## config.mk

```make
export PLATFORM = ihp-sg13g2
export DESIGN_NAME = mem_port_arbiter
export DESIGN_NICKNAME = d
export VERILOG_FILES = /design/src/rtl/mem_port_arbiter.sv
export SDC_FILE = /design/constraint.sdc
export NUM_CORES = 1
export LEC_CHECK = 0
export BUFFER_PORTS_ARGS = -buffer_cell sg13g2_buf_2
export CORE_MARGIN = 20
export CORE_UTILIZATION = 28
export CTS_CLUSTER_DIAMETER = 200
export DETAILED_ROUTE_END_ITERATION = 10
export HOLD_SLACK_MARGIN = 0.15
export PLACE_DENSITY = 0.82
export SETUP_SLACK_MARGIN = 0.4
export SYNTH_ARGS = -nofsm -noshare
export SYNTH_HDL_FRONTEND = slang
export SYNTH_SLANG_ARGS = --single-unit
export TNS_END_PERCENT = 5
```

## constraint.sdc

```tcl
create_clock -name clk -period 1.16 [get_ports clk]
set_input_delay 0.058 -clock clk [delete_from_list [all_inputs] [get_ports clk]]
set_output_delay 0.058 -clock clk [all_outputs]
set_load 0.03 [all_outputs]
```

## src/rtl/mem_port_arbiter.sv

```systemverilog
// Shared memory port arbiter for fetch and data requesters.
// Fixed priority with bounded fetch starvation, or round-robin.
module mem_port_arbiter #(
    parameter int ADDR_WIDTH    = 5,
    parameter int DATA_WIDTH    = 32,
    parameter int PRIORITY_MODE = 0,
    parameter int STARVE_LIMIT  = 4
) (
    input  logic                  clk,
    input  logic                  rst_n,
    input  logic                  inst_req,
    input  logic [ADDR_WIDTH-1:0] inst_addr,
    output logic                  inst_gnt,
    output logic                  inst_rvalid,
    output logic [DATA_WIDTH-1:0] inst_rdata,
    input  logic                  data_req,
    input  logic                  data_we,
    input  logic [ADDR_WIDTH-1:0] data_addr,
    input  logic [DATA_WIDTH-1:0] data_wdata,
    output logic                  data_gnt,
    output logic                  data_rvalid,
    output logic [DATA_WIDTH-1:0] data_rdata,
    output logic                  mem_req,
    output logic                  mem_we,
    output logic [ADDR_WIDTH-1:0] mem_addr,
    output logic [DATA_WIDTH-1:0] mem_wdata,
    input  logic                  mem_ready,
    input  logic                  mem_rvalid,
    input  logic [DATA_WIDTH-1:0] mem_rdata,
    output logic                  sel
);

    typedef enum logic [1:0] {
        IDLE,
        ISSUE,
        WAIT
    } state_t;

    localparam logic [3:0] LIMIT = 4'(STARVE_LIMIT);

    state_t     state;
    state_t     state_nxt;
    logic       sel_nxt;
    logic       rr_last;
    logic [3:0] starve_cnt;
    logic       starved;
    logic       pick_data;
    logic       gnt_fire;
    logic       rsp_fire;

    assign starved  = (STARVE_LIMIT != 0) && (starve_cnt == LIMIT);
    assign gnt_fire = (state == ISSUE) && mem_ready;
    assign rsp_fire = ((state == ISSUE) && mem_ready && mem_rvalid) ||
                      ((state == WAIT) && mem_rvalid);

    // Owner choice when sampled in IDLE; only meaningful with a request.
    always_comb begin
        pick_data = 1'b0;
        if (data_req && !inst_req) begin
            pick_data = 1'b1;
        end else if (data_req && inst_req) begin
            if (PRIORITY_MODE == 1) begin
                pick_data = ~rr_last;
            end else begin
                pick_data = ~starved;
            end
        end
    end

    always_comb begin
        state_nxt = state;
        sel_nxt   = sel;
        unique case (state)
            IDLE: begin
                if (inst_req || data_req) begin
                    sel_nxt   = pick_data;
                    state_nxt = ISSUE;
                end
            end
            ISSUE: begin
                if (mem_ready) begin
                    state_nxt = mem_rvalid ? IDLE : WAIT;
                end
            end
            WAIT: begin
                if (mem_rvalid) begin
                    state_nxt = IDLE;
                end
            end
            default: state_nxt = IDLE;
        endcase
    end

    always_ff @(posedge clk or negedge rst_n) begin
        if (!rst_n) begin
            state <= IDLE;
            sel   <= 1'b0;
        end else begin
            state <= state_nxt;
            sel   <= sel_nxt;
        end
    end

    always_ff @(posedge clk or negedge rst_n) begin
        if (!rst_n) begin
            rr_last <= 1'b1;
        end else if (gnt_fire) begin
            rr_last <= sel;
        end
    end

    // Counts data wins over a waiting fetch; saturates at the limit.
    always_ff @(posedge clk or negedge rst_n) begin
        if (!rst_n) begin
            starve_cnt <= '0;
        end else if (PRIORITY_MODE == 1) begin
            starve_cnt <= '0;
        end else if (gnt_fire && !sel) begin
            starve_cnt <= '0;
        end else if (state == IDLE && !inst_req) begin
            starve_cnt <= '0;
        end else if (gnt_fire && sel && inst_req && starve_cnt != LIMIT) begin
            starve_cnt <= starve_cnt + 4'd1;
        end
    end

    assign mem_req     = (state == ISSUE);
    assign mem_we      = sel & data_we;
    assign mem_addr    = sel ? data_addr : inst_addr;
    assign mem_wdata   = data_wdata;
    assign inst_gnt    = gnt_fire & ~sel;
    assign data_gnt    = gnt_fire & sel;
    assign inst_rvalid = rsp_fire & ~sel;
    assign data_rvalid = rsp_fire & sel;
    assign inst_rdata  = mem_rdata;
    assign data_rdata  = mem_rdata;

endmodule

```

==> results_dict.tcl, run 1 <==
set metrics [dict create \
    ys_seq_area_share_pct 22.5 \
    place_ws_ns 0.231 \
    power_density_nw_per_um2 583 \
    routed_wl_um 5910 \
    reg2reg_from "state[1]$_DFFE_PN0P_" \
    dp_hpwl_um 1960 \
    syn_area_per_cell_sq_um 10.2 \
    finalWorstSetupSlack_ns 0.222 \
    syn_inst 149 \
    worstPathMaxFanout 5 \
    fillerInstances 285 \
    antenna_found_initial 0 \
    synth.largest_area_cell "buf_1" \
    syn_area_sq_um 1520 \
    io_buffers 28 \
    syn-num-nets 230 \
    post-route-drc-count 0 \
    wl_metal4_um 67 \
    initialDrtViolationCount 58 \
    insertedDiodeCount 0 \
    arrival_ns 0.99 \
    finalHoldViolations 0 \
    insertion_delay_ns 0.16 \
    max_freq_mhz 1070 \
    routedWlPerCell_um 37.4 \
    grt_usage_pct 5.77 \
    core_area_sq_um 5000 \
    yosysWarnings 1 \
    synthTopCellsByArea "buf_1, dfrbpq_1, mux2_1" \
    dpl_cell_area_sq_um 1090 \
    min_path_cells 3 \
    final_area_sq_um 2330 \
    yosysMostFrequentCell "buf_1" \
    yosys-top-cells-count "buf_1, dfrbpq_1, a21oi_1" \
    num-nets-final 240 \
    wl_metal2_um 3180 \
    die_w_um 114 \
    worst_slew_pin_slew_ns 0.284 \
    grt_max_degree 8 \
    routed.top_layer "Metal4" \
    maxCapViolCount 0 \
    ys_seq_elements 7 \
    die_h_um 114 \
    leakage_nw 197 \
    num_rows 18 \
    setup_viol 0 \
    worstRegToRegCells 5 \
    gp_congestion 0.486 \
    via_per_inst 5.03 \
    fin_skew_ns 0.00249 \
    clk_pin_slew_ns 0.04 \
    hp-class "input pin to flop" \
    grt_remaining_overflow 0 \
    grt_pass1_wl_um 7660 \
    cp-end-kind "flop" \
    cts-root-buf "buf_4" \
    numCtsBuffers 3 \
    maxSlewViolCount 0 \
    drv_fanout 0 \
    h-tree-depth 1 \
    fin_setup_tns_ns 0 \
    rsz0062_at_grt "true" \
    dp_cells 82 \
    status "complete, no violations" \
    synth_top_area_share_pct 45.7 \
    hold_start "inst_req" \
    firstDrtPassIters 4 \
    worstPathRequired_ns 1.21 \
    fin_crit_sh_pct 80.9 \
    cts_tree "done" \
    synthFlopType "dfrbpq_1" \
    grt_pass1_vias 860 \
    stdcell_count 158 \
    synth_cell_types 24 \
    final_layout_size_suffix_gt1_share_pct 25.9 \
    critPathLaunch "state[1]$_DFFE_PN0P_" \
    ir_worst_vdd_v 0.00286 \
    pin_count 189 \
    via_count 794 \
    ant_nets 0 \
    clockBufferDepth 2 \
    floorplan.die_area_sq_um 12900 \
    wl_metal3_um 2670 \
    fin_crit_ns 0.938 \
    initial_core_util_pct 30.5 \
    critical_path_class "flop to flop" \
    worst_setup_path_start_kind "flop" \
    taps 0 \
    clkSinkCount 7 \
    syn_to_final_growth_pct 53.1 \
    slew_headroom_pct 88.7 \
]
## cell usage in the layout (no fill, tap or decap), drive strengths merged, types with 4 or more instances in the layout
cell and n:
buf 37, mux2 5, nor2 5, dlygate4sd3 68
a21oi 7, dfrbpq 7, inv 4
## final cells by class
cell class | instances | area, sq um | share of cell area [%]
repair buffers | 102 | 1450 | 62.2
flip-flops and latches | 7 | 348 | 14.9
clock buffers | 3 | 43.5 | 1.87
inverters | 3 | 16.3 | 0.700
clock inverters | 1 | 5.44 | 0.233
multi-input cells | 42 | 468 | 20.1
## critical path: stages, from the launching register on
cell      delay (ns)
dfrbpq_2        0.20
nand3b_1        0.18
buf_4           0.13
o21ai_1         0.13
a21oi_2         0.07
a21o_1          0.12
## logic make-up (layout without fill, tap and decap cells)
kind of cell / Yosys count / after routing / share of synthesized area (%)
buffers and inverters: 100 / 109 / 47.4
AND/OR/NAND/NOR: 24 / 24 / 14.6
AO/OA/AOI/OAI: 11 / 11 / 7.62
flip-flops: 7 / 7 / 22.5
multiplexers: 5 / 5 / 5.95
XOR/XNOR: 2 / 2 / 1.90
## power breakdown
| part | internal (mW) | switching, mW |
|---|---|---|
| combinational | 0.343 | 0.424 |
| sequential | 0.395 | 0.0401 |
| clock | 0.0970 | 0.0610 |
| total | 0.835 | 0.526 |
## per-stage QoR
stage / utilization (%) / power, mW / hold slack (ns)
after floorplan: - / 0.921 / 0.111
after global placement: 21.9 / 0.818 / 0.116
after detailed placement: 21.9 / 0.824 / 0.116
after CTS: 46.7 / 1.37 / 0.166
after global routing: 46.7 / 1.42 / 0.184
final: 46.7 / 1.36 / 0.162
## repair_timing
action | CTS | global route
endpoints found under the setup margin | 16 | 17
hold buffers | 68 | 0
hold endpoints to repair | 106 | 0
resized for setup | 8 | 0
pin swaps | 2 | 0
setup buffers | 4 | 0
## per-layer routing
metal | GRT usage (%) | up-vias
Metal5 | 0 | -
Metal3 | 8.87 | 18
Metal1 | - | 400
Metal2 | 14.8 | 376
Metal4 | 0.114 | 0
## state kept, by name, indices dropped and copies added (netlist names)
register    count
starve_cnt      4
sel             1
state           2
## final timing paths
check	end	slack (ns)
min in group asynchronous	sel$_DFFE_PN0P_	0.50
max in group asynchronous	starve_cnt[3]$_DFFE_PN0P_	0.63
setup / recovery	starve_cnt[3]$_DFFE_PN0P_	0.22
hold reg to reg	state[0]$_DFFE_PN0P_	0.34
hold / removal	state[0]$_DFFE_PN0P_	0.16
setup reg to reg	starve_cnt[3]$_DFFE_PN0P_	0.22
(Power assumes the default switching activity.)
==> run 2: changes to the inputs <==
==> constraint.sdc (replaced) <==
create_clock -name clk -period 0.93 [get_ports clk]
set_input_delay 0.0465 -clock clk [delete_from_list [all_inputs] [get_ports clk]]
set_output_delay 0.0465 -clock clk [all_outputs]
set_load 0.03 [all_outputs]
==> run 2 against run 1 <==
Compared with the run above: core utilization down 2.6 points; clock power up 23%; global-route usage up 0.057 points; register-to-register slack worse by 0.19 ns; hold slack worse by 0.15 ns; via count down 4.3%; non-clock buffer count down 1; wire length up 0.32%; flip-flop and latch count unchanged; sequential power up 22%; clock skew down 0.0010 ns; design area down 5.6%; largest cell class unchanged; largest power group unchanged.
==> results_dict.tcl, run 2 (synthesis gave the netlist of run 1 again) <==
set metrics [dict create \
    reg_top3 "starve_cnt (4), state (2), sel (1)" \
    path_delay_family "simple AND/OR/NAND/NOR gates" \
    drv_fanout 0 \
    cts_hold_buf 64 \
    stdcell_count 157 \
    h-tree-depth 1 \
    r2r_end "starve_cnt[0]$_DFFE_PN0P_" \
    worstRegToRegCells 5 \
    antenna_found_initial 0 \
    gp_congestion 0.483 \
    floorplan.die_area_sq_um 12900 \
    crit_path_max_incr_delay_ns 0.21 \
    slew_headroom_pct 89.2 \
    arrival_ns 0.94 \
    hold_start "mem_rvalid" \
    final_common_cell "dlygate4sd2_1" \
    power.total_mw 1.65 \
    insertedDiodeCount 0 \
    fin_setup_tns_ns 0 \
    syn_to_final_growth_pct 44.5 \
    routed_wl_um 5930 \
    max_freq_mhz 1120 \
    grt_pass1_wl_um 7780 \
    cts-root-buf "buf_4" \
    regToRegSetupSlack_ns 0.04 \
    setup_viol 0 \
    fin_util_pct 44.1 \
    cts_tree "done" \
    taps 0 \
    die_h_um 114 \
    worst_slew_pin_slew_ns 0.272 \
    final_layout_size_suffix_gt1_share_pct 28.0 \
    grt_pass1_vias 879 \
    num_rows 18 \
    ant_nets 0 \
    power_density_nw_per_um2 750 \
    routedWlPerCell_um 37.8 \
    numCtsBuffers 3 \
    via_count 760 \
    rsz0062_at_grt "true" \
    status "complete, no violations" \
    via_per_inst 4.84 \
    worst_setup_path_start_kind "flop" \
    clockBufferDepth 2 \
    worstPathRequired_ns 0.98 \
    cp-end-kind "flop" \
    worstPathMaxFanout 4 \
    critical_path_class "flop to flop" \
    insertion_delay_ns 0.16 \
    post-route-drc-count 0 \
    leakage_nw 187 \
    grt_max_degree 9 \
    fin_skew_ns 0.00148 \
    largest_reg_flops 4 \
    crit_chain "buf_2, nor2b_2, nand4_1, nor3_1, a21o_1" \
    io_buffers 28 \
    dp_hpwl_um 2010 \
    maxCapViolCount 0 \
    dp_cells 84 \
    dpl_cell_area_sq_um 1110 \
    pin_count 189 \
    final_area_sq_um 2200 \
    core_area_sq_um 5000 \
    cp_num_buf_inv 1 \
    initial_core_util_pct 30.5 \
    initialDrtViolationCount 26 \
    fin_crit_sh_pct 96.0 \
    die_w_um 114 \
    largest_register "starve_cnt" \
    hp-class "input pin to flop" \
    reg2reg_from "state[1]$_DFFE_PN0P_" \
    maxSlewViolCount 0 \
    cp_slowest_cell "nand4_1" \
    finalHoldViolations 0 \
    clk_pin_slew_ns 0.04 \
    firstDrtPassIters 4 \
    clkSinkCount 7 \
    hold_end "state[1]$_DFFE_PN0P_" \
    final_cell_mix "dlygate4sd2_1, buf_2, mux2_1, a21oi_1, dfrbpq_1" \
    fin_crit_ns 0.893 \
    num-nets-final 239 \
    ir_worst_vdd_v 0.00818 \
    min_path_cells 2 \
    grt_usage_pct 5.82 \
    grt_remaining_overflow 0 \
]
## run 2: timing repair
item                       in CTS  in global routing
resized for setup               9                 69
pin swaps                       3                  0
cloned                          0                  0
hold endpoints to repair      106                 10
setup buffers                   5                  0
setup endpoints to repair      18                115
## run 2: metrics by stage
step	worst slack, ns	hold slack [ns]
after floorplan	0.0000988	0.0992
after global placement	0.0646	0.0931
after detailed placement	0.0605	0.0931
after CTS	0.0466	0.00945
after global routing	-0.0426	0.00699
final	0.0368	0.00717
## run 2: cell type report
class | instances | area [sq um]
Inverter | 3 | 16.3
Clock buffer | 3 | 43.5
Fill cell | 329 | 2790
Timing Repair Buffer | 101 | 1320
Sequential cell | 7 | 347
Multi-Input combinational cell | 42 | 470
Clock inverter | 1 | 5.44
## run 2: worst max-delay path by stage
stage	from	end	slack, ns	depth (start not counted)
after floorplan	state[1]$_DFFE_PN0P_	starve_cnt[0]$_DFFE_PN0P_	0.0001	4
after global placement	state[0]$_DFFE_PN0P_	starve_cnt[0]$_DFFE_PN0P_	0.06	4
after detailed placement	state[0]$_DFFE_PN0P_	starve_cnt[0]$_DFFE_PN0P_	0.06	4
after CTS	state[1]$_DFFE_PN0P_	inst_rvalid	0.05	5
after global routing	state[1]$_DFFE_PN0P_	inst_rvalid	-0.04	5
final	state[1]$_DFFE_PN0P_	starve_cnt[0]$_DFFE_PN0P_	0.04	5
## run 2: layer usage
| layer | vias up | GRT usage, % | wire length [um] |
|---|---|---|---|
| Metal3 | 8 | 9.29 | 2640 |
| Metal2 | 355 | 14.5 | 3260 |
| Metal1 | 397 | - | - |
| Metal5 | - | 0 | 0 |
| Metal4 | 0 | 0.152 | 25 |
## run 2: where the power goes
part	switching, mW	internal [mW]
clock	0.0730	0.121
sequential	0.0424	0.489
combinational	0.535	0.391
==> run 3: changes to the inputs <==
--- a/config.mk
+++ b/config.mk
@@ -6,12 +6,13 @@
 export NUM_CORES = 1
 export LEC_CHECK = 0
 export BUFFER_PORTS_ARGS = -buffer_cell sg13g2_buf_2
-export CORE_MARGIN = 20
+export CORE_MARGIN = 35
 export CORE_UTILIZATION = 28
 export CTS_CLUSTER_DIAMETER = 200
 export DETAILED_ROUTE_END_ITERATION = 10
 export HOLD_SLACK_MARGIN = 0.15
 export PLACE_DENSITY = 0.82
+export RECOVER_POWER = 100
 export SETUP_SLACK_MARGIN = 0.4
 export SYNTH_ARGS = -nofsm -noshare
 export SYNTH_HDL_FRONTEND = slang
==> run 3 against run 2 <==
Compared with the run above: global-route usage fell by 1.0 points; design area rose by 2.4%; largest cell class unchanged; first-iteration DRC count fell by 3.8%.
==> results_dict.tcl, run 3 (synthesis gave the netlist of run 1 again) <==
set metrics [dict create \
    leakage_nw 186 \
    largest_reg_flops 4 \
    antenna_found_initial 0 \
    grt_usage_pct 4.83 \
    max_freq_mhz 1080 \
    stdcell_count 158 \
    largest_register "starve_cnt" \
    die_h_um 144 \
    grt_remaining_overflow 0 \
    drv_fanout 0 \
    grt_pass1_wl_um 9450 \
    core_area_sq_um 5000 \
    cts_hold_buf 65 \
    initialDrtViolationCount 25 \
    fin_crit_ns 0.928 \
    worst_slew_pin_slew_ns 0.294 \
    routed_wl_um 8270 \
    clk_pin_slew_ns 0.04 \
    initial_core_util_pct 30.5 \
    cts_tree "done" \
    hp-class "input pin to flop" \
    setup_viol 0 \
    num-nets-final 240 \
    clockBufferDepth 2 \
    insertedDiodeCount 0 \
    num_rows 18 \
    routedWlPerCell_um 52.4 \
    status "complete, no violations" \
    rsz0062_at_grt "true" \
    final_cell_mix "dlygate4sd2_1, buf_2, buf_8" \
    final_common_cell "dlygate4sd2_1" \
    grt_max_degree 9 \
    ant_nets 0 \
    die_w_um 144 \
    gp_congestion 0.552 \
    fin_crit_sh_pct 99.8 \
    taps 0 \
    floorplan.die_area_sq_um 20700 \
    dp_hpwl_um 2410 \
    fillerInstances 314 \
    arrival_ns 0.97 \
    maxSlewViolCount 0 \
    post-route-drc-count 0 \
    via_count 769 \
    pin_count 189 \
    clkSinkCount 7 \
    maxCapViolCount 0 \
    final_layout_size_suffix_gt1_share_pct 28.5 \
    power_density_nw_per_um2 754 \
    cts-root-buf "buf_4" \
    cp-end-kind "flop" \
    insertion_delay_ns 0.16 \
    worstPathMaxFanout 4 \
    ir_worst_vdd_v 0.00481 \
    numCtsBuffers 3 \
    h-tree-depth 1 \
    critical_path_class "flop to flop" \
    reg_top3 "starve_cnt (4), state (2), sel (1)" \
    fin_util_pct 45.1 \
    slew_headroom_pct 88.3 \
    io_buffers 28 \
    finalHoldViolations 0 \
    grt_pass1_vias 875 \
    worst_setup_path_start_kind "flop" \
    worstPathRequired_ns 0.98 \
    firstDrtPassIters 4 \
    dp_cells 83 \
    fin_skew_ns 0.00378 \
    syn_to_final_growth_pct 48.0 \
    via_per_inst 4.87 \
]
run 3: changes by cell type in the layout (fill, tap and decap cells not counted):
cell / delta
buf_1: +1
buf_2: -3
buf_8: +2
dlygate4sd3_1: +1
nand2b_1: -1
nand2b_2: +1
nor2_1: -1
nor2_2: +1
run 3: where the power goes:
group	internal [mW]	switching, mW	total, mW
Clock	0.121	0.0704	0.191
Combinational	0.415	0.560	0.976
Sequential	0.489	0.0433	0.533
run 3: what timing repair did:
item                                    4_1_cts  5_1_grt
endpoints found under the setup margin       18      115
gates cloned                                  0        0
resized for setup                            11       71
hold endpoints to repair                    106        9
pin swaps                                     3        3
setup buffers                                 5        1
run 3: critical path, cell delays in order, from the launching register on:
cell      delay [ns]
dfrbpq_2        0.19
nand3b_1        0.13
buf_2           0.13
buf_8           0.08
nor2_2          0.08
a21oi_2         0.09
a21o_1          0.11
run 3: routing by layer:
| metal | wire, um | track usage [%] | up-vias |
|---|---|---|---|
| Metal1 | - | - | 399 |
| Metal2 | 4440 | 11.5 | 364 |
| Metal3 | 3790 | 8.15 | 6 |
| Metal4 | 43 | 0.0221 | 0 |
| Metal5 | 0 | 0 | - |
run 3: final timing paths:
kind | startpoint | endpoint | slack, ns | cells past startpoint
setup / recovery | state[1]$_DFFE_PN0P_ | starve_cnt[1]$_DFFE_PN0P_ | 0.002 | 6
hold / removal | data_req | state[0]$_DFFE_PN0P_ | 0.08 | 3
setup reg to reg | state[1]$_DFFE_PN0P_ | starve_cnt[1]$_DFFE_PN0P_ | 0.002 | 6
hold reg to reg | starve_cnt[2]$_DFFE_PN0P_ | starve_cnt[2]$_DFFE_PN0P_ | 0.34 | 2
max in group asynchronous | rst_n | starve_cnt[3]$_DFFE_PN0P_ | 0.68 | 1
min in group asynchronous | rst_n | state[0]$_DFFE_PN0P_ | 0.23 | 1
run 3: stage by stage:
| step | TNS [ns] | setup WS (ns) | power, mW | cell area, sq um | hold WS, ns |
|---|---|---|---|---|---|
| floorplan | 0 | 0.0000988 | 1.15 | 1530 | 0.0992 |
| global placement | 0 | 0.0737 | 1.04 | 1100 | 0.0931 |
| detailed placement | 0 | 0.0658 | 1.04 | 1100 | 0.0931 |
| CTS | 0 | 0.0287 | 1.71 | 2320 | 0.0778 |
| global route | -0.346 | -0.0512 | 1.78 | 2260 | 0.0865 |
| finish | 0 | 0.00184 | 1.70 | 2260 | 0.0794 |
run 3: final cells by class:
cell class,count,area (sq um),area share [%]
timing repair buffer,102,1360,60.5
multi-input combinational,42,479,21.2
sequential,7,347,15.4
clock buffer,3,43.5,1.93
inverter,3,16.3,0.724
clock inverter,1,5.44,0.241
